File: src/rtl/icache_lookup_fill.sv
// Direct-mapped I-cache data stage: tag lookup, line fill over req/gnt/rvalid, AHB read response.
// Optional hit/miss statistics counters are enabled by defining ICACHE_STATS_EN.
module icache_lookup_fill #(
   parameter int NUM_LINES = 16,
   parameter int ADDR_W    = 32
) (
   input  logic              clk,
   input  logic              rstn,
   input  logic [ADDR_W-1:0] read_addr,
   input  logic [1:0]        trans_in,
   input  logic [3:0]        read_addr_offset,
   output logic [31:0]       hrdata,
   output logic              hready,
   output logic              mem_req,
   output logic [ADDR_W-1:0] mem_addr,
   input  logic              mem_gnt,
   input  logic              mem_rvalid,
   input  logic [31:0]       mem_rdata
`ifdef ICACHE_STATS_EN
   ,
   output logic [31:0]       hit_cnt,
   output logic [31:0]       miss_cnt
`endif
);

   localparam int IDX_W = $clog2(NUM_LINES);
   localparam int TAG_W = ADDR_W - 4 - IDX_W;

   typedef enum logic [2:0] {
      S_IDLE   = 3'd0,
      S_LOOKUP = 3'd1,
      S_REQ    = 3'd2,
      S_FILL   = 3'd3,
      S_RESP   = 3'd4
   } state_t;

   state_t                  r_state;
   state_t                  w_next;
   logic [31:0]             r_hrdata;
   logic                    r_hready;
   logic                    r_mem_req;
   logic [ADDR_W-1:0]       r_mem_addr;
   logic [IDX_W-1:0]        r_idx;
   logic [TAG_W-1:0]        r_tag;
   logic [1:0]              r_word;
   logic [1:0]              r_beat_cnt;
   logic [NUM_LINES-1:0]    r_valid;
   logic [TAG_W-1:0]        r_tag_arr [NUM_LINES];
   logic [31:0]             r_data    [NUM_LINES][4];

   logic                    w_accept;
   logic [IDX_W-1:0]        w_idx;
   logic [TAG_W-1:0]        w_tag;
   logic [1:0]              w_word;
   logic                    w_hit;
   logic                    w_lookup_hit;
   logic                    w_lookup_miss;
   logic                    w_fill_beat;
   logic                    w_fill_last;
   logic                    w_unused;

   // NONSEQ and SEQ are the only transfer types with bit 1 set
   assign w_accept      = r_hready && trans_in[1];
   assign w_idx         = read_addr[4+IDX_W-1:4];
   assign w_tag         = read_addr[ADDR_W-1:4+IDX_W];
   assign w_word        = read_addr_offset[3:2];
   assign w_hit         = r_valid[w_idx] && (r_tag_arr[w_idx] == w_tag);
   assign w_lookup_hit  = w_accept && w_hit;
   assign w_lookup_miss = w_accept && !w_hit;
   assign w_fill_beat   = (r_state == S_FILL) && mem_rvalid;
   assign w_fill_last   = w_fill_beat && (r_beat_cnt == 2'd3);
   assign w_unused      = ^{read_addr_offset[1:0], read_addr[3:0]};

   assign hrdata   = r_hrdata;
   assign hready   = r_hready;
   assign mem_req  = r_mem_req;
   assign mem_addr = r_mem_addr;

   always_comb begin
      w_next = r_state;
      case (r_state)
         S_IDLE, S_LOOKUP, S_RESP: begin
            if (w_accept) w_next = w_hit ? S_LOOKUP : S_REQ;
            else          w_next = S_IDLE;
         end
         S_REQ:   if (mem_gnt)     w_next = S_FILL;
         S_FILL:  if (w_fill_last) w_next = S_RESP;
         default: w_next = S_IDLE;
      endcase
   end

   always_ff @(posedge clk or negedge rstn) begin
      if (!rstn) begin
         r_state    <= S_IDLE;
         r_hrdata   <= '0;
         r_hready   <= 1'b1;
         r_mem_req  <= 1'b0;
         r_mem_addr <= '0;
         r_idx      <= '0;
         r_tag      <= '0;
         r_word     <= '0;
         r_beat_cnt <= '0;
         r_valid    <= '0;
      end else begin
         r_state <= w_next;
         if (w_lookup_hit) begin
            r_hrdata <= r_data[w_idx][w_word];
            r_hready <= 1'b1;
         end
         // A miss evicts the resident line right away so a partial fill never reads as valid
         if (w_lookup_miss) begin
            r_hready        <= 1'b0;
            r_mem_req       <= 1'b1;
            r_mem_addr      <= {read_addr[ADDR_W-1:4], 4'b0000};
            r_idx           <= w_idx;
            r_tag           <= w_tag;
            r_word          <= w_word;
            r_beat_cnt      <= '0;
            r_valid[w_idx]  <= 1'b0;
         end
         if ((r_state == S_REQ) && mem_gnt) r_mem_req <= 1'b0;
         if (w_fill_beat) r_beat_cnt <= r_beat_cnt + 2'd1;
         // Word 3 arrives on the final beat and is not in the array yet, so bypass it
         if (w_fill_last) begin
            r_valid[r_idx] <= 1'b1;
            r_hready       <= 1'b1;
            r_hrdata       <= (r_word == 2'd3) ? mem_rdata : r_data[r_idx][r_word];
         end
      end
   end

   always_ff @(posedge clk) begin
      if (w_fill_beat) r_data[r_idx][r_beat_cnt] <= mem_rdata;
      if (w_fill_last) r_tag_arr[r_idx] <= r_tag;
   end

`ifdef ICACHE_STATS_EN
   logic [31:0] r_hit_cnt;
   logic [31:0] r_miss_cnt;

   always_ff @(posedge clk or negedge rstn) begin
      if (!rstn) begin
         r_hit_cnt  <= '0;
         r_miss_cnt <= '0;
      end else begin
         if (w_lookup_hit  && (r_hit_cnt  != 32'hFFFF_FFFF)) r_hit_cnt  <= r_hit_cnt  + 32'd1;
         if (w_lookup_miss && (r_miss_cnt != 32'hFFFF_FFFF)) r_miss_cnt <= r_miss_cnt + 32'd1;
      end
   end

   assign hit_cnt  = r_hit_cnt;
   assign miss_cnt = r_miss_cnt;
`endif

endmodule

File: config.mk
export PLATFORM = asap7
export DESIGN_NAME = icache_lookup_fill
export DESIGN_NICKNAME = d
export VERILOG_FILES = /design/src/rtl/icache_lookup_fill.sv
export SDC_FILE = /design/constraint.sdc
export NUM_CORES = 2
export LEC_CHECK = 0
export ABC_AREA = 0
export BUFFER_PORTS_ARGS = -buffer_cell BUFx2_ASAP7_75t_R
export CAP_MARGIN = 0
export CORE_MARGIN = 1.5
export CORE_UTILIZATION = 39
export CORNER = BC
export CTS_CLUSTER_SIZE = 24
export DETAILED_ROUTE_END_ITERATION = 10
export GPL_ROUTABILITY_DRIVEN = 0
export HOLD_SLACK_MARGIN = 10.0
export SETUP_SLACK_MARGIN = 5.0
export SLEW_MARGIN = 40
export SYNTH_ARGS = -nofsm -noshare
export SYNTH_HDL_FRONTEND = slang
export SYNTH_SLANG_ARGS = --single-unit
export TNS_END_PERCENT = 50
File: constraint.sdc
# times in ps, capacitances in fF
create_clock -name clk -period 442 [get_ports clk]
set_clock_uncertainty 20 [all_clocks]
set_input_delay 44.2 -clock clk [delete_from_list [all_inputs] [get_ports clk]]
set_output_delay 44.2 -clock clk [all_outputs]
set_load 10 [all_outputs]
File: asap7_excerpts/config.mk
# Some lines of asap7/config.mk
# The design's config.mk overrides what is set with ?=.
export DONT_USE_CELLS          = *x1p*_ASAP7* *xp*_ASAP7*
export DONT_USE_CELLS          += SDF* ICG*
export IO_PLACER_H             ?= M4
export IO_PLACER_V             ?= M5
export MIN_ROUTING_LAYER       ?= M2
export MIN_CLK_ROUTING_LAYER   ?= M4
export MAX_ROUTING_LAYER       ?= M7
File: asap7_excerpts/tech.lef
# Some lines of asap7/lef/asap7_tech_1x_201209.lef
LAYER M1
  TYPE ROUTING ;
  DIRECTION VERTICAL ;
  PITCH 0.036 ;
  WIDTH 0.018 ;
END M1
LAYER M2
  TYPE ROUTING ;
  DIRECTION HORIZONTAL ;
  WIDTH 0.018 ;
  PITCH 0.045 0.036 ;
END M2
LAYER M3
  TYPE ROUTING ;
  DIRECTION VERTICAL ;
  PITCH 0.036 ;
  WIDTH 0.018 ;
END M3
LAYER M4
  TYPE ROUTING ;
  DIRECTION HORIZONTAL ;
  PITCH 0.048 ;
  WIDTH 0.024 ;
END M4
LAYER M5
  TYPE ROUTING ;
  DIRECTION VERTICAL ;
  PITCH 0.048 ;
  WIDTH 0.024 ;
END M5
LAYER M6
  TYPE ROUTING ;
  DIRECTION HORIZONTAL ;
  PITCH 0.064 ;
  WIDTH 0.032 ;
END M6
LAYER M7
  TYPE ROUTING ;
  DIRECTION VERTICAL ;
  PITCH 0.064 ;
  WIDTH 0.032 ;
  TYPE ROUTING ;
  DIRECTION VERTICAL ;
END M7
# Some lines of asap7/lef/asap7sc7p5t_28_R_1x_220121a.lef
SITE asap7sc7p5t
  CLASS CORE ;
  SIZE 0.054 BY 0.270 ;
END asap7sc7p5t
File: asap7_excerpts/setRC.tcl
# Some lines of asap7/setRC.tcl
# Resistance in kohm and capacitance in fF, per um of wire. Final timing uses extracted values instead.
set_layer_rc -layer M2 -resistance 4.62311E-02 -capacitance 1.84542E-01
set_layer_rc -layer M3 -resistance 3.63251E-02 -capacitance 1.53955E-01
set_layer_rc -layer M4 -resistance 2.03083E-02 -capacitance 1.89434E-01
set_layer_rc -layer M5 -resistance 1.93005E-02 -capacitance 1.71593E-01
set_layer_rc -layer M6 -resistance 1.18619E-02 -capacitance 1.76146E-01
set_layer_rc -layer M7 -resistance 1.25311E-02 -capacitance 1.47030E-01
set_wire_rc -signal -resistance 3.23151E-02 -capacitance 1.73323E-01
set_wire_rc -clock -resistance 5.13971E-02 -capacitance 1.44549E-01
File: asap7_excerpts/cells.lib
/* Parts of the Liberty data used for synthesis and timing (excerpt, values as in the source).
   Cells: for some kinds of gate, the type with the most instances after synthesis. Some cells of
   the worst setup path after layout are included. Some of that path's arcs have their delay table,
   in full. Of an arc's conditions, only those that set its delay on the path are kept. Units and
   nominal conditions, the same in each file, are given once. Everything else is left out. */
/* asap7/lib/NLDM/asap7sc7p5t_AO_RVT_FF_nldm_211120.lib.gz */
library (asap7sc7p5t_AO_RVT_FF_nldm_211120) {
  delay_model : table_lookup;
  capacitive_load_unit (1,ff);
  leakage_power_unit : "1pW";
  time_unit : "1ps";
  voltage_unit : "1V";
  nom_temperature : 0;
  nom_voltage : 0.77;
  operating_conditions (PVT_0P77V_0C) {
    process : 1;
    temperature : 0;
    voltage : 0.77;
  }
  cell (AO21x1_ASAP7_75t_R) {
    area : 0.08748;
    leakage_power () {
      value : 82.0151;
    }
    pin (Y) {
      direction : output;
      function : "(A1 * A2) + (B)";
      max_capacitance : 46.08;
    }
    pin (A1) {
      direction : input;
      capacitance : 0.620008;
    }
    pin (A2) {
      direction : input;
      capacitance : 0.634173;
    }
    pin (B) {
      direction : input;
      capacitance : 0.634463;
    }
  }
}
/* asap7/lib/NLDM/asap7sc7p5t_OA_RVT_FF_nldm_211120.lib.gz */
library (asap7sc7p5t_OA_RVT_FF_nldm_211120) {
  lu_table_template (delay_template_7x7_x1) {
    variable_1 : input_net_transition;
    variable_2 : total_output_net_capacitance;
  }
  cell (OA211x2_ASAP7_75t_R) {
    area : 0.11664;
    leakage_power () {
      value : 109.87;
    }
    pin (Y) {
      direction : output;
      function : "(A1 * B * C) + (A2 * B * C)";
      max_capacitance : 92.16;
      timing () {
        related_pin : "B";
        timing_sense : positive_unate;
        timing_type : combinational;
        when : "(A1 * !A2 * C)";
        cell_rise (delay_template_7x7_x1) {
          index_1 ("5, 10, 20, 40, 80, 160, 320");
          index_2 ("1.44, 2.88, 5.76, 11.52, 23.04, 46.08, 92.16");
          values ( \
            "19.9853, 22.859, 27.6357, 35.9594, 51.4934, 81.8854, 142.439", \
            "21.0047, 23.8775, 28.6563, 36.9866, 52.5196, 82.9174, 143.468", \
            "23.1398, 26.0131, 30.7879, 39.1017, 54.6335, 85.0333, 145.587", \
            "26.4805, 29.3783, 34.2161, 42.6223, 58.17, 88.5883, 149.136", \
            "31.1731, 34.1676, 39.0616, 47.5133, 63.1819, 93.7542, 154.264", \
            "36.3598, 39.571, 44.6272, 53.0895, 68.7343, 99.3143, 159.993", \
            "40.5788, 44.1709, 49.7275, 58.5501, 74.2858, 104.497, 165.414" \
          );
        }
      }
    }
    pin (A1) {
      direction : input;
      capacitance : 0.541166;
    }
    pin (A2) {
      direction : input;
      capacitance : 0.570419;
    }
    pin (B) {
      direction : input;
      capacitance : 0.437017;
    }
    pin (C) {
      direction : input;
      capacitance : 0.447261;
    }
  }
}
/* asap7/lib/NLDM/asap7sc7p5t_SIMPLE_RVT_FF_nldm_211120.lib.gz */
library (asap7sc7p5t_SIMPLE_RVT_FF_nldm_250407) {
  lu_table_template (delay_template_7x7) {
    variable_1 : input_net_transition;
    variable_2 : total_output_net_capacitance;
  }
  cell (NAND2x1_ASAP7_75t_R) {
    area : 0.08748;
    cell_leakage_power : 73.0228;
    leakage_power () {
      value : 73.0228;
    }
    pin (Y) {
      direction : output;
      function : "(!A) + (!B)";
      max_capacitance : 46.08;
    }
    pin (A) {
      direction : input;
      capacitance : 1.07898;
    }
    pin (B) {
      direction : input;
      capacitance : 1.08055;
    }
  }
  cell (NOR2x1_ASAP7_75t_R) {
    area : 0.08748;
    cell_leakage_power : 45.8729;
    leakage_power () {
      value : 45.8729;
    }
    pin (Y) {
      direction : output;
      function : "(!A * !B)";
      max_capacitance : 46.08;
    }
    pin (A) {
      direction : input;
      capacitance : 1.08944;
    }
    pin (B) {
      direction : input;
      capacitance : 1.10419;
    }
  }
  cell (OR4x1_ASAP7_75t_R) {
    area : 0.10206;
    pin (Y) {
      direction : output;
      function : "(A) + (B) + (C) + (D)";
      max_capacitance : 46.08;
      timing () {
        related_pin : "B";
        timing_sense : positive_unate;
        timing_type : combinational;
        cell_rise (delay_template_7x7) {
          index_1 ("5, 10, 20, 40, 80, 160, 320");
          index_2 ("0.72, 1.44, 2.88, 5.76, 11.52, 23.04, 46.08");
          values ( \
            "10.577, 12.6655, 16.5722, 24.1925, 39.3185, 69.5081, 129.826", \
            "12.0726, 14.1579, 18.0768, 25.705, 40.8395, 71.0302, 131.354", \
            "14.2712, 16.3854, 20.3366, 27.9845, 43.1269, 73.3245, 133.652", \
            "17.0743, 19.2072, 23.158, 30.8585, 46.0405, 76.2296, 136.561", \
            "20.3367, 22.5354, 26.5124, 34.1749, 49.385, 79.6654, 139.999", \
            "23.6105, 26.0015, 30.0412, 37.6883, 52.868, 83.1155, 143.645", \
            "25.4521, 28.2148, 32.5829, 40.2985, 55.5073, 85.8213, 146.227" \
          );
        }
      }
    }
    pin (A) {
      direction : input;
      capacitance : 0.65693;
    }
    pin (B) {
      direction : input;
      capacitance : 0.613645;
    }
    pin (C) {
      direction : input;
      capacitance : 0.612334;
    }
    pin (D) {
      direction : input;
      capacitance : 0.630443;
    }
  }
}
/* asap7/lib/NLDM/asap7sc7p5t_SEQ_RVT_FF_nldm_220123.lib */
library (asap7sc7p5t_SEQ_RVT_FF_nldm_220123) {
  cell (DFFHQNx1_ASAP7_75t_R) {
    area : 0.2916;
    leakage_power () {
      value : 150.698;
    }
    pin (QN) {
      direction : output;
      function : "IQN";
      max_capacitance : 46.08;
    }
    pin (CLK) {
      direction : input;
      capacitance : 0.52201;
    }
    pin (D) {
      direction : input;
      capacitance : 0.62135;
    }
    ff (IQN,IQNN) {
      clocked_on : "CLK";
      next_state : "!D";
    }
  }
}
# The excerpt's cells in the synthesized netlist
# synth_cells_by_type
lib_cell	count	total_area_um2
AO21x1	2454	214.676
DFFHQNx1	2432	709.171
NAND2x1	2300	201.204
NOR2x1	1995	174.523
OA211x2	1836	214.151
OR4x1	212	21.637
types not in the excerpt (38)	5123	423.491
all cells	16352	1958.852

# Cell delays on the worst setup path of the routed design
# With extracted wires. A load is pins plus wire; the timer also models wire resistance, so a delay can differ from the table's value at that load.
# layout_launch
path_kind	in2reg
input_arrival_ps	44.2
# layout_arcs
lib_cell	pins	edges	wire_delay_in_ps	input_slew_ps	fanout	load_cap_fF	arc_delay_ps
BUFx2	A to Y	rise to rise	0.1	0.4	1	0.79	10.4
BUFx2	A to Y	rise to rise	0.1	5.6	1	0.82	12.0
BUFx4	A to Y	rise to rise	0.1	5.7	17	22.91	26.3
INVx5	A to Y	rise to fall	6.9	48.3	24	30.48	22.7
NAND2x1	B to Y	fall to rise	13.5	62.2	12	16.06	65.1
BUFx3	A to Y	rise to rise	0.9	109.3	3	2.43	27.4
OR4x1	B to Y	rise to rise	0.1	11.1	1	0.82	12.6
AND4x1	D to Y	rise to rise	0.1	7.7	1	0.65	21.6
OA211x2	B to Y	rise to rise	0.1	9.8	1	2.48	22.8
AND5x1	A to Y	rise to rise	0.7	13.8	1	1.30	28.4
AND5x2	C to Y	rise to rise	0.1	15.4	3	6.62	36.3
AO21x2	A2 to Y	rise to rise	3.3	31.1	5	9.91	31.0
BUFx6f	A to Y	rise to rise	6.4	41.5	18	21.38	22.8
OA21x2	A2 to Y	rise to rise	13.1	48.7	1	0.63	22.6
BUFx2	A to Y	rise to rise	0.0	7.3	1	0.88	12.6
BUFx2	A to Y	rise to rise	0.1	5.9	1	0.89	12.2
BUFx2	A to Y	rise to rise	0.1	6.0	1	0.80	12.1
# layout_capture
arrival_ps	488.8
required_time_ps	508.5
slack_ps	19.7

==> flow_summary.toml <==
[timing]
period_share = 0.9554
slew_headroom = 0.3374
finalSetupViolations = 0
rsz0062_at_grt = "false"
final_hold_viol_count = 0
setup_slack_ps = 19.70
max_slew.worst_pin.slew_ps = 212.0
fmax_mhz = 2368
drv_slew = 0
period_needed_ps = 422.3
tns_ps = 0

[detailed_routing]
post_drt_via_cell_ratio = 8.873
first_pass_iters = 6
drt-initial-drc-count = 4329
wl_m2_mm = 22.81
wl_mm = 60.15
vias = 152500
post_drt_wl_per_cell_um = 3.500
drc = 0
antenna_left = 0
wl_m3_mm = 28.44
wl_m4_mm = 7.331

[power]
power.leakage_uw = 1.401
vdd_drop_max_uv = 6226
power_density_nw_per_um2 = 15820
total_power_uw = 32790

[worst_setup_path]
critPathCaptureType = "flop"
crit_required_ps = 508
criticalPathCategory = "input port to flop"
worstPathMaxFanout = 24
arrival_ps = 489
startpoint_type = "input port"

[clocking]
cts.clk_slew.worst_paths_ps = 15
cts_tree = "done"
cts_setup_buffers = 0
cts-buffers-inserted = 144
post_cts_resized = 0
cts.sinks = 2517
clk_latency_ps = 110
cts_buffer_depth = 4
cts_root_buf = "BUFx16f"
cts-hold-fix-buffers = 487
h-tree-depth = 4

[cells_and_area]
nets = 16370
area_growth_syn_to_layout_pct = 5.795
fillers = 24800
diodes = 0
final_util = 0.4135
drive_above_1_share = 0.2838
layoutNonFillerInstCount = 17190

[global_route]
grtUsageTotal = 0.1259
grt_max_degree = 65
grt_pass1_vias = 124400
grt_first_pass_wirelength_mm = 83.15
grt_overflow = 0

[logic_synthesis]
ys_top_cells_by_area = "DFFHQNx1 36%, AO21x1 11%, OA211x2 11%"
ys_warn_count = 1
synthCells = 16350
syn_avg_cell_area_um2 = 0.1198
netlist_area_um2 = 1959
yosys_most_used_dff = "DFFHQNx1"
async_flop_share = 0.03377
synth_cell_types = 44
synth_seq_cells = 2517
synth_seq_area_share = 0.3785
synth.largest_area_cell = "DFFHQNx1"
synth_top_area_share = 0.3620

[die]
pin_count = 140
core_um2 = 5012
initial_core_util = 0.3908
dieArea_um2 = 5457
die_w_um = 73.87
die_y_um = 73.87
rows = 262

[hold_path]
min_path_type = "flop to flop"

[place]
io_buffers = 128
dp.cells = 16440
post-dp-hpwl_mm = 38.66
post-place-ws_ps = -7.303

[run_status]
run_status = "finished, final reports clean"

[run]
cap_violations = 0
==> logic make-up after synthesis <==
family                    Yosys count  share of synthesized area
and+or+nand+nor                  5634                     0.2543
AOI/OAI and AO/OA                5297                     0.2755
buffers and inverters            2898                    0.09136
DFF                              2517                     0.3785
xor gates and xnor gates            4                  0.0003275
other                               2                 0.00004466
==> report_power, final <==
part           internal, uW  switching, uW
clock                  5180           3340
combinational          5880           5710
sequential            11300           1360
==> final cells by class <==
class / instances / area (um2) / share of cell area
sequential: 2517 / 741.4 / 0.3578
tap: 788 / 22.98 / 0.01109
timing repair buffer: 1383 / 130.5 / 0.06300
tie: 89 / 3.893 / 0.001878
clock buffer: 218 / 76.30 / 0.03682
clock inverter: 34 / 3.864 / 0.001864
multi-input combinational: 10940 / 1040 / 0.5017
inverter: 1221 / 53.77 / 0.02595
==> registers in the layout, summed over array words and instances, names as in the netlist <==
name and flops:
hrdata 32, hready 1, mem_addr 1, mem_req 1
r_beat_cnt 2, r_data 2048, r_idx 3, r_state 3
r_tag 24, r_tag_arr 384, r_valid 16, r_word 2
==> per-stage QoR <==
| stage | instance area [um2] | hold slack [ps] |
|---|---|---|
| after floorplan | 1963 | -1.592 |
| after global placement | 1956 | 18.24 |
| after detailed placement | 1956 | 18.73 |
| after CTS | 2072 | 10.43 |
| after global routing | 2072 | 26.01 |
| final | 2072 | 24.83 |
==> Yosys cell counts, types with 3 or more instances <==
| master | instances |
|---|---|
| BUFx2 | 1571 |
| OA22x2 | 4 |
| OA33x2 | 7 |
| OA211x2 | 1836 |
| AND2x2 | 242 |
| BUFx12f | 3 |
| AO221x1 | 94 |
| AOI21x1 | 18 |
| INVx2 | 3 |
| XNOR2x2 | 4 |
| INVx1 | 1218 |
| AND5x1 | 10 |
| BUFx3 | 75 |
| AO33x2 | 29 |
| AND4x1 | 73 |
| AO22x1 | 3 |
| DFFHQNx1 | 2432 |
| AND3x1 | 294 |
| BUFx6f | 13 |
| AO32x1 | 5 |
| OR2x2 | 48 |
| NOR2x1 | 1995 |
| OR3x1 | 451 |
| BUFx4f | 15 |
| AO21x1 | 2454 |
| AOI22x1 | 3 |
| NAND2x1 | 2300 |
| OR4x1 | 212 |
| OAI21x1 | 68 |
| OA21x2 | 769 |
| DFFASRHQNx1 | 85 |
==> path summary, 6_finish.rpt <==
check / start / end / cells past startpoint / slack, ps
setup / recovery: read_addr[7] / r_tag[19] / 17 / 20
setup reg to reg: r_state[1] / r_data[2][1] / 13 / 26
max in group asynchronous: rstn / hready / 11 / 264
hold reg to reg: r_tag_arr[8][22] / r_tag_arr[8][22] / 2 / 25
hold / removal: r_tag_arr[8][22] / r_tag_arr[8][22] / 2 / 25
min in group asynchronous: rstn / mem_addr[7] / 10 / 40
==> routing by layer <==
metal  share of wire  GRT usage  up-vias
M7           0.00038  0.0003414        -
M6           0.00027          0        6
M5             0.025    0.02040       22
M4              0.12    0.02986      872
M3              0.47     0.2545    11000
M2              0.38     0.3065    85710
M1                 -          -    54870
==> critical path, stage by stage <==
cell and delay (ps):
BUFx2 10, BUFx2 12, BUFx4 26, INVx5 23
NAND2x1 65, BUFx3 27, OR4x1 13, AND4x1 22
OA211x2 23, AND5x1 28, AND5x2 36, AO21x2 31
BUFx6f 23, OA21x2 23, BUFx2 13, BUFx2 12
BUFx2 12
==> cell usage in the layout, fill, tap and decap left out, drive strengths merged, types with 68 or more instances in the layout <==
master        n
AO21       2454
DFFHQN     2432
NAND2      2301
NOR2       1995
OA211      1836
BUF        1601
INV        1252
OA21        769
OR3         451
AND3        294
AND2        243
OR4         212
AO221        94
DFFASRHQN    85
TIEHI        85
AND4         73
OAI21        68
Note: power is estimated with default switching activity, not from simulation.
